## config.mk

```make
export PLATFORM = asap7
export DESIGN_NAME = boot_loader
export DESIGN_NICKNAME = d
export VERILOG_FILES = /design/src/rtl/riscv_pkg.sv /design/src/rtl/boot_loader_byte_packer.sv /design/src/rtl/boot_loader.sv
export SDC_FILE = /design/constraint.sdc
export NUM_CORES = 1
export LEC_CHECK = 0
export ABC_AREA = 1
export BUFFER_PORTS_ARGS = -buffer_cell BUFx2_ASAP7_75t_R
export CAP_MARGIN = 10
export CORE_MARGIN = 0.75
export CORE_UTILIZATION = 64
export CORNER = BC
export DETAILED_ROUTE_END_ITERATION = 8
export HOLD_SLACK_MARGIN = 8.0
export PLACE_DENSITY = 0.87
export SYNTH_ARGS = -nofsm -noshare
export SYNTH_HDL_FRONTEND = slang
export SYNTH_SLANG_ARGS = --single-unit
export TNS_END_PERCENT = 10
```

## constraint.sdc

```tcl
# times in ps, capacitances in fF
create_clock -name clock -period 760 [get_ports clock]
set_input_delay 76 -clock clock [delete_from_list [all_inputs] [get_ports clock]]
set_output_delay 76 -clock clock [all_outputs]
set_load 5 [all_outputs]
```

## src/rtl/riscv_pkg.sv

```systemverilog
// Shared loader types and sizing constants, also used by the core top.
package riscv_pkg;

  localparam int unsigned ROMDEPTH   = 256;
  localparam int unsigned LEN_BYTES  = 2;
  localparam int unsigned WORD_BYTES = 4;
  localparam int unsigned BYTEW      = 8;
  localparam int unsigned WORDW      = 32;
  localparam int unsigned LENW       = 16;

  typedef enum logic [2:0] {
    S_LEN0,
    S_LEN1,
    S_DATA,
    S_CSUM,
    S_RUN,
    S_ERR
  } loader_state_t;

endpackage

```

## src/rtl/boot_loader_byte_packer.sv

```systemverilog
// Assembles little-endian bytes into a 32-bit word; word_valid_c pulses with the 4th byte.
module byte_packer
  import riscv_pkg::*;
(
  input  logic             clock,
  input  logic             nreset,
  input  logic             clear,
  input  logic             byte_valid,
  input  logic [BYTEW-1:0] byte_in,
  output logic             word_valid_c,
  output logic [WORDW-1:0] word_c
);

  localparam int unsigned BCW   = $clog2(WORD_BYTES);
  localparam int unsigned LANEW = WORDW - BYTEW;

  logic [BCW-1:0]   byte_cnt;
  logic [LANEW-1:0] lanes;

  // Lane index and the three low bytes of the word in progress.
  always_ff @(posedge clock or negedge nreset) begin
    if (!nreset) begin
      byte_cnt <= '0;
      lanes    <= '0;
    end else if (clear) begin
      byte_cnt <= '0;
    end else if (byte_valid) begin
      byte_cnt <= byte_cnt + BCW'(1);
      case (byte_cnt)
        BCW'(0): lanes[7:0]   <= byte_in;
        BCW'(1): lanes[15:8]  <= byte_in;
        BCW'(2): lanes[23:16] <= byte_in;
        default: ;
      endcase
    end
  end

  // The top byte completes the word without waiting for a register stage.
  assign word_valid_c = byte_valid && (byte_cnt == BCW'(WORD_BYTES - 1));
  assign word_c       = {byte_in, lanes};

endmodule

```

## src/rtl/boot_loader.sv

```systemverilog
// Loads a checksummed byte image into instruction memory, then releases the core.
module boot_loader
  import riscv_pkg::*;
#(
  parameter int unsigned ROMDEPTH = riscv_pkg::ROMDEPTH,
  parameter int unsigned ADDRW    = $clog2(ROMDEPTH)
) (
  input  logic             clock,
  input  logic             nreset,
  input  logic [BYTEW-1:0] rx_data,
  input  logic             rx_valid,
  output logic             rx_ready,
  input  logic             restart,
  output logic             imem_we,
  output logic [ADDRW-1:0] imem_addr,
  output logic [WORDW-1:0] imem_wdata,
  output logic             core_nreset,
  output logic [LENW-1:0]  program_len,
  output logic             done,
  output logic             error
);

  loader_state_t    state_q, state_d;
  logic [LENW-1:0]  len_q;
  logic [BYTEW-1:0] sum_q;
  logic [ADDRW-1:0] word_cnt_q;

  logic             accept_c;
  logic             pack_valid_c;
  logic             pack_clear_c;
  logic             word_valid_c;
  logic [WORDW-1:0] word_c;
  logic [LENW-1:0]  len_full_c;
  logic             last_word_c;
  logic [BYTEW-1:0] sum_next_c;

  assign accept_c     = rx_valid && rx_ready;
  assign pack_valid_c = accept_c && (state_q == S_DATA);
  assign pack_clear_c = accept_c && (state_q == S_LEN1);
  assign len_full_c   = {rx_data, len_q[7:0]};
  assign last_word_c  = (LENW'(word_cnt_q) == (len_q - LENW'(1)));
  assign sum_next_c   = BYTEW'(sum_q + rx_data);

  byte_packer u_packer (
    .clock        (clock),
    .nreset       (nreset),
    .clear        (pack_clear_c),
    .byte_valid   (pack_valid_c),
    .byte_in      (rx_data),
    .word_valid_c (word_valid_c),
    .word_c       (word_c)
  );

  // State register.
  always_ff @(posedge clock or negedge nreset) begin
    if (!nreset) state_q <= S_LEN0;
    else         state_q <= state_d;
  end

  // Next-state logic: header, payload, checksum, then park in RUN or ERR.
  always_comb begin
    state_d = state_q;
    case (state_q)
      S_LEN0: if (accept_c) state_d = S_LEN1;
      S_LEN1: begin
        if (accept_c) begin
          if (len_full_c > LENW'(ROMDEPTH)) state_d = S_ERR;
          else if (len_full_c == '0)        state_d = S_CSUM;
          else                              state_d = S_DATA;
        end
      end
      S_DATA: if (word_valid_c && last_word_c) state_d = S_CSUM;
      S_CSUM: begin
        if (accept_c) state_d = (sum_next_c == '0) ? S_RUN : S_ERR;
      end
      S_RUN, S_ERR: if (restart) state_d = S_LEN0;
      default: state_d = S_LEN0;
    endcase
  end

  // Length capture, running checksum and word address counter.
  always_ff @(posedge clock or negedge nreset) begin
    if (!nreset) begin
      len_q      <= '0;
      sum_q      <= '0;
      word_cnt_q <= '0;
    end else if (accept_c) begin
      sum_q <= (state_q == S_LEN0) ? rx_data : sum_next_c;
      case (state_q)
        S_LEN0: len_q[7:0]  <= rx_data;
        S_LEN1: begin
          len_q[15:8] <= rx_data;
          word_cnt_q  <= '0;
        end
        S_DATA: if (word_valid_c) word_cnt_q <= word_cnt_q + ADDRW'(1);
        default: ;
      endcase
    end
  end

  // Registered outputs; core_nreset lags RUN entry by one cycle.
  always_ff @(posedge clock or negedge nreset) begin
    if (!nreset) begin
      rx_ready    <= 1'b0;
      imem_we     <= 1'b0;
      imem_addr   <= '0;
      imem_wdata  <= '0;
      core_nreset <= 1'b0;
      program_len <= '0;
      done        <= 1'b0;
      error       <= 1'b0;
    end else begin
      rx_ready    <= (state_d != S_RUN) && (state_d != S_ERR);
      imem_we     <= word_valid_c;
      if (word_valid_c) begin
        imem_addr  <= word_cnt_q;
        imem_wdata <= word_c;
      end
      core_nreset <= (state_q == S_RUN) && (state_d == S_RUN);
      program_len <= (state_d == S_RUN) ? len_q : '0;
      done        <= (state_d == S_RUN);
      error       <= (state_d == S_ERR);
    end
  end

endmodule
```

==> flow_results.org <==
** Power
- The analysis attributes to cell leakage a power of 0.0492 uW.
- The share of total power dissipated in combinational logic is 0.362.
- Across the VDD grid, the largest voltage drop is 2440 uV.
- For this design the total switching power over the nets is 368 uW.
- Of the total power, the share spent switching nets is 0.352.
- Of the total power, the clock network draws 0.284.
- The internal power of the cells totals 678 uW.
- Power share of the sequential group :: 0.353
- Cell Pwr Density :: 9790 mW/mm2

** Setup path
- Register-to-Register Path Depth :: 8
- Crit Reg-Reg Endpoint :: word_cnt_q[7]
- Startpoint-to-endpoint class of the critical path :: reg2reg
- Data arrival time of the critical path :: 476 ps
- Critical path's slowest cell :: INVx2
- The cell that appears most often on the critical path is INVx1.
- For flop-to-flop paths, the worst setup slack is 340 ps.
- Critical-path cell list :: INVx1 -> NAND3x1 -> NOR3x1 -> INVx2 -> NAND2x2 -> INVx1 -> AO21x1 -> AO32x1
- Worst Path Required :: 816 ps
- In this run the critical register-to-register path is launched from state_q[1].
- Crit path launch type :: flop
- Delay contributed by the slowest stage of the critical path :: 111 ps
- The worst setup path is captured at a flop.
- CP Max Fanout :: 53

** Clocking
- TritonCTS built the clock tree.
- No sink is reached through more buffers than the 2 on the longest clock path.
- Number of clock buffers inserted by TritonCTS :: 17
- Clock-pin slew was measured on the worst setup and hold paths at 10 ps.
- Once the clock tree was built, the setup fixing pass inserted 0 buffers.
- The clock net in this run drives a total of 122 sinks.
- The H-tree was split into 4 levels.
- CTS Root Cell :: BUFx4
- At the later pin of the worst-skew pair, clock insertion delay measures 62 ps.
- For this design, the CTS-stage hold fixing added 0 buffers.
- Number of cells upsized or downsized after cts :: 0

** Timing
- PnR worst setup slack :: 340 ps
- Max Clock Skew :: 4.19 ps
- Final critical-path required period :: 420 ps
- Peak Freq :: 2380 MHz
- Fraction of the cycle the final worst path needs :: 0.552
- Final hold violations :: 0
- Slew @ Worst Pin :: 226 ps
- Setup-failing EPs final :: 0
- Hold timing on the final database bottoms out at a slack of 24.7 ps.
- Setup total negative slack on the finished layout was measured at 0 ps.
- Unrepaired setup endpoints after global routing :: false
- The final count of pins violating max slew is 0.
- In this run the tightest slew margin relative to its limit is 0.294.

** GRT
- Across every metal layer, demand over resource in global routing totals 0.115.
- For this run the aggregate overflow at the end of global routing stands at 0.
- Pin count of the biggest net entering global routing :: 63
- Number of global-route vias before repair :: 5444
- First-pass GRT wire length :: 2.59 mm

** Worst hold path
- The path class of the tightest hold or removal check is in2async.

** Route
- In this run the remaining antenna-violating nets after routing total 0.
- Total number of vias :: 5782
- After detailed routing, the average wire length per cell comes to 1.77 um.
- Detailed-router iteration count before antenna repair :: 4
- After detailed routing, the total wire length is 1.60 mm.
- In the routed layout, each cell is associated on average with a via count of 6.42.
- Drt drc :: 0
- Iter 0 DRT Violations :: 201

** Run
- Max-capacitance violation count :: 0

** Logic synthesis
- Dominant cells by area after synthesis :: DFFASRHQNx1 51%, NOR2x1 11%, AO21x1 8.6%
- For this run, the number of Yosys warnings is 1.
- DFFASRHQNx1 takes more of the synthesized area than any other cell.
- Synthesis inferred 122 register bits.
- Synthesis produced 624 cells.
- In the synthesized netlist, the cells that appear most often are 122 x DFFASRHQNx1, 110 x NOR2x1, 105 x INVx1, 90 x AO21x1, 25 x BUFx2.
- Of the synthesized area, sequential elements account for 0.507.
- Of the post-synthesis cell area, the dominant cell type holds 0.507.
- After synthesis, the share of flip-flops with an asynchronous set or reset is 1.00.
- Averaged over all synthesized cells, the footprint is 0.146 um2.
- Combined area of all synthesized cells :: 91.3 um2
- Cell with the most instances after synthesis :: DFFASRHQNx1
- For this run, the leading register cell type out of synthesis is DFFASRHQNx1.
- The netlist uses 34 different library cells.

** Layout
- After routing the design area is 107 um2.
- Relative to the synthesized area, the layout overhead comes to 17.0%.
- Number of nets in the layout :: 814
- 0 antenna diodes ended up in the layout.
- Area taken by flip-flops and latches :: 46.2 um2
- After the flow finishes, the layout carries non-filler instances totaling 901.
- Fraction of final layout cells with drive strength greater than 1 :: 0.197
- Number of filler instances in the final layout :: 623
- The multi-input combinational cells in the finished layout cover a total of 36.7 um2.

** Floorplan
- The floorplan step defined a die boundary enclosing 181 um2.
- Count of standard-cell rows :: 44
- The floorplan step set the die width to 13.4 um.
- The region available for standard cell placement spans 142 um2.
- The initial utilization of the core area, before any placement, comes to 0.644.
- Die span in y :: 13.4 um
- 73 I/O pins were placed.

** Placement
- Port-buffer cells :: 72
- Once placement finished, the instance area stood at 101 um2.
- Detailed placement ended at an HPWL of 1.12 mm.
- GP Congestion :: 0.591
- At the placement stage, the worst setup path has a slack of 303 ps.
- Placed instance count :: 870

** Status
- The flow ran to the end, and the final reports show no timing, DRC or antenna violations.
==> area by class of cell <==
type,count,area share
Sequential cell,122,0.433
Multi-Input combinational cell,356,0.344
Clock buffer,29,0.0516
Timing Repair Buffer,73,0.0501
Tie cell,122,0.0500
Inverter,109,0.0456
Tap cell,88,0.0240
Clock inverter,2,0.00177
==> registers in the layout, summed over array words and instances (netlist names), 2 cells and up <==
name and count:
imem_addr 8, imem_wdata 32, state_q 3, len_q 16, u_packer.lanes 24, u_packer.byte_cnt 2, program_len 16, sum_q 8
word_cnt_q 8
==> critical path: cells and delay by family, from the launching register on <==
kind	cells	cell delay (ps)
simple gates	3	168
buf+inv	3	146
flops	1	51
compound gates	2	41
==> power groups by stage <==
stage	Sequential, uW	Combinational [uW]	Clock, uW
after floorplan	363	316	0
after global placement	372	371	0
after detailed placement	374	375	0
after CTS	370	379	299
after global routing	373	393	307
final	370	379	297
==> cells by family (layout without fill, tap and decap cells) <==
kind of cell,count (synthesis),in the layout,share of synthesized area
adders and majority gates,3,3,0.00511
buffers and inverters,145,213,0.0907
xor gates and xnor gates,23,23,0.0404
DFF,122,122,0.507
AOI/OAI and AO/OA,130,130,0.139
and+or+nand+nor,200,200,0.218
other,1,122,0.000479
==> stage by stage <==
step	util	total power, uW
after global routing	0.753	1070
after CTS	0.753	1050
final	0.753	1050
after global placement	0.713	743
after floorplan	-	680
after detailed placement	0.713	749
==> how the worst max path moves through the flow <==
stage / cells after the start / startpoint / to / slack (ps)
2_1_floorplan: 12 / rx_data[0] / error / 489
3_3_place_gp: 8 / rx_valid / word_cnt_q[7] / 310
3_5_place_dp: 8 / rx_valid / word_cnt_q[7] / 303
4_1_cts: 8 / state_q[1] / word_cnt_q[7] / 335
5_1_grt: 8 / state_q[1] / word_cnt_q[7] / 322
6_report: 8 / state_q[1] / word_cnt_q[7] / 340
==> routing by layer <==
layer | global-route usage | wire [um] | vias to the layer above
M2 | 0.248 | 510 | 3131
M4 | 0.0363 | 199 | 67
M5 | 0.0385 | 51 | 0
M1 | - | - | 2163
M3 | 0.240 | 833 | 421
M7 | 0 | 0 | -
M6 | 0 | 0 | 0
==> placed cells by master, fill, tap and decap left out, types with 2 or more instances in the layout <==
cell / count
AOI21x1: 11
NOR2x2: 3
OAI21x1: 15
BUFx12: 6
AO21x1: 90
BUFx8: 3
OA21x2: 3
AND3x1: 16
AO32x1: 3
INVx1: 104
AND2x2: 14
NAND3x1: 6
XNOR2x2: 4
AO221x1: 5
DFFASRHQNx1: 122
TIEHIx1: 122
NOR3x1: 20
NOR2x1: 110
MAJx2: 2
BUFx2: 74
NAND2x2: 4
INVx2: 4
BUFx3: 2
INVx4: 2
XOR2x2: 19
NAND2x1: 24
BUFx10: 16
Note: power is estimated with default switching activity, not from simulation.
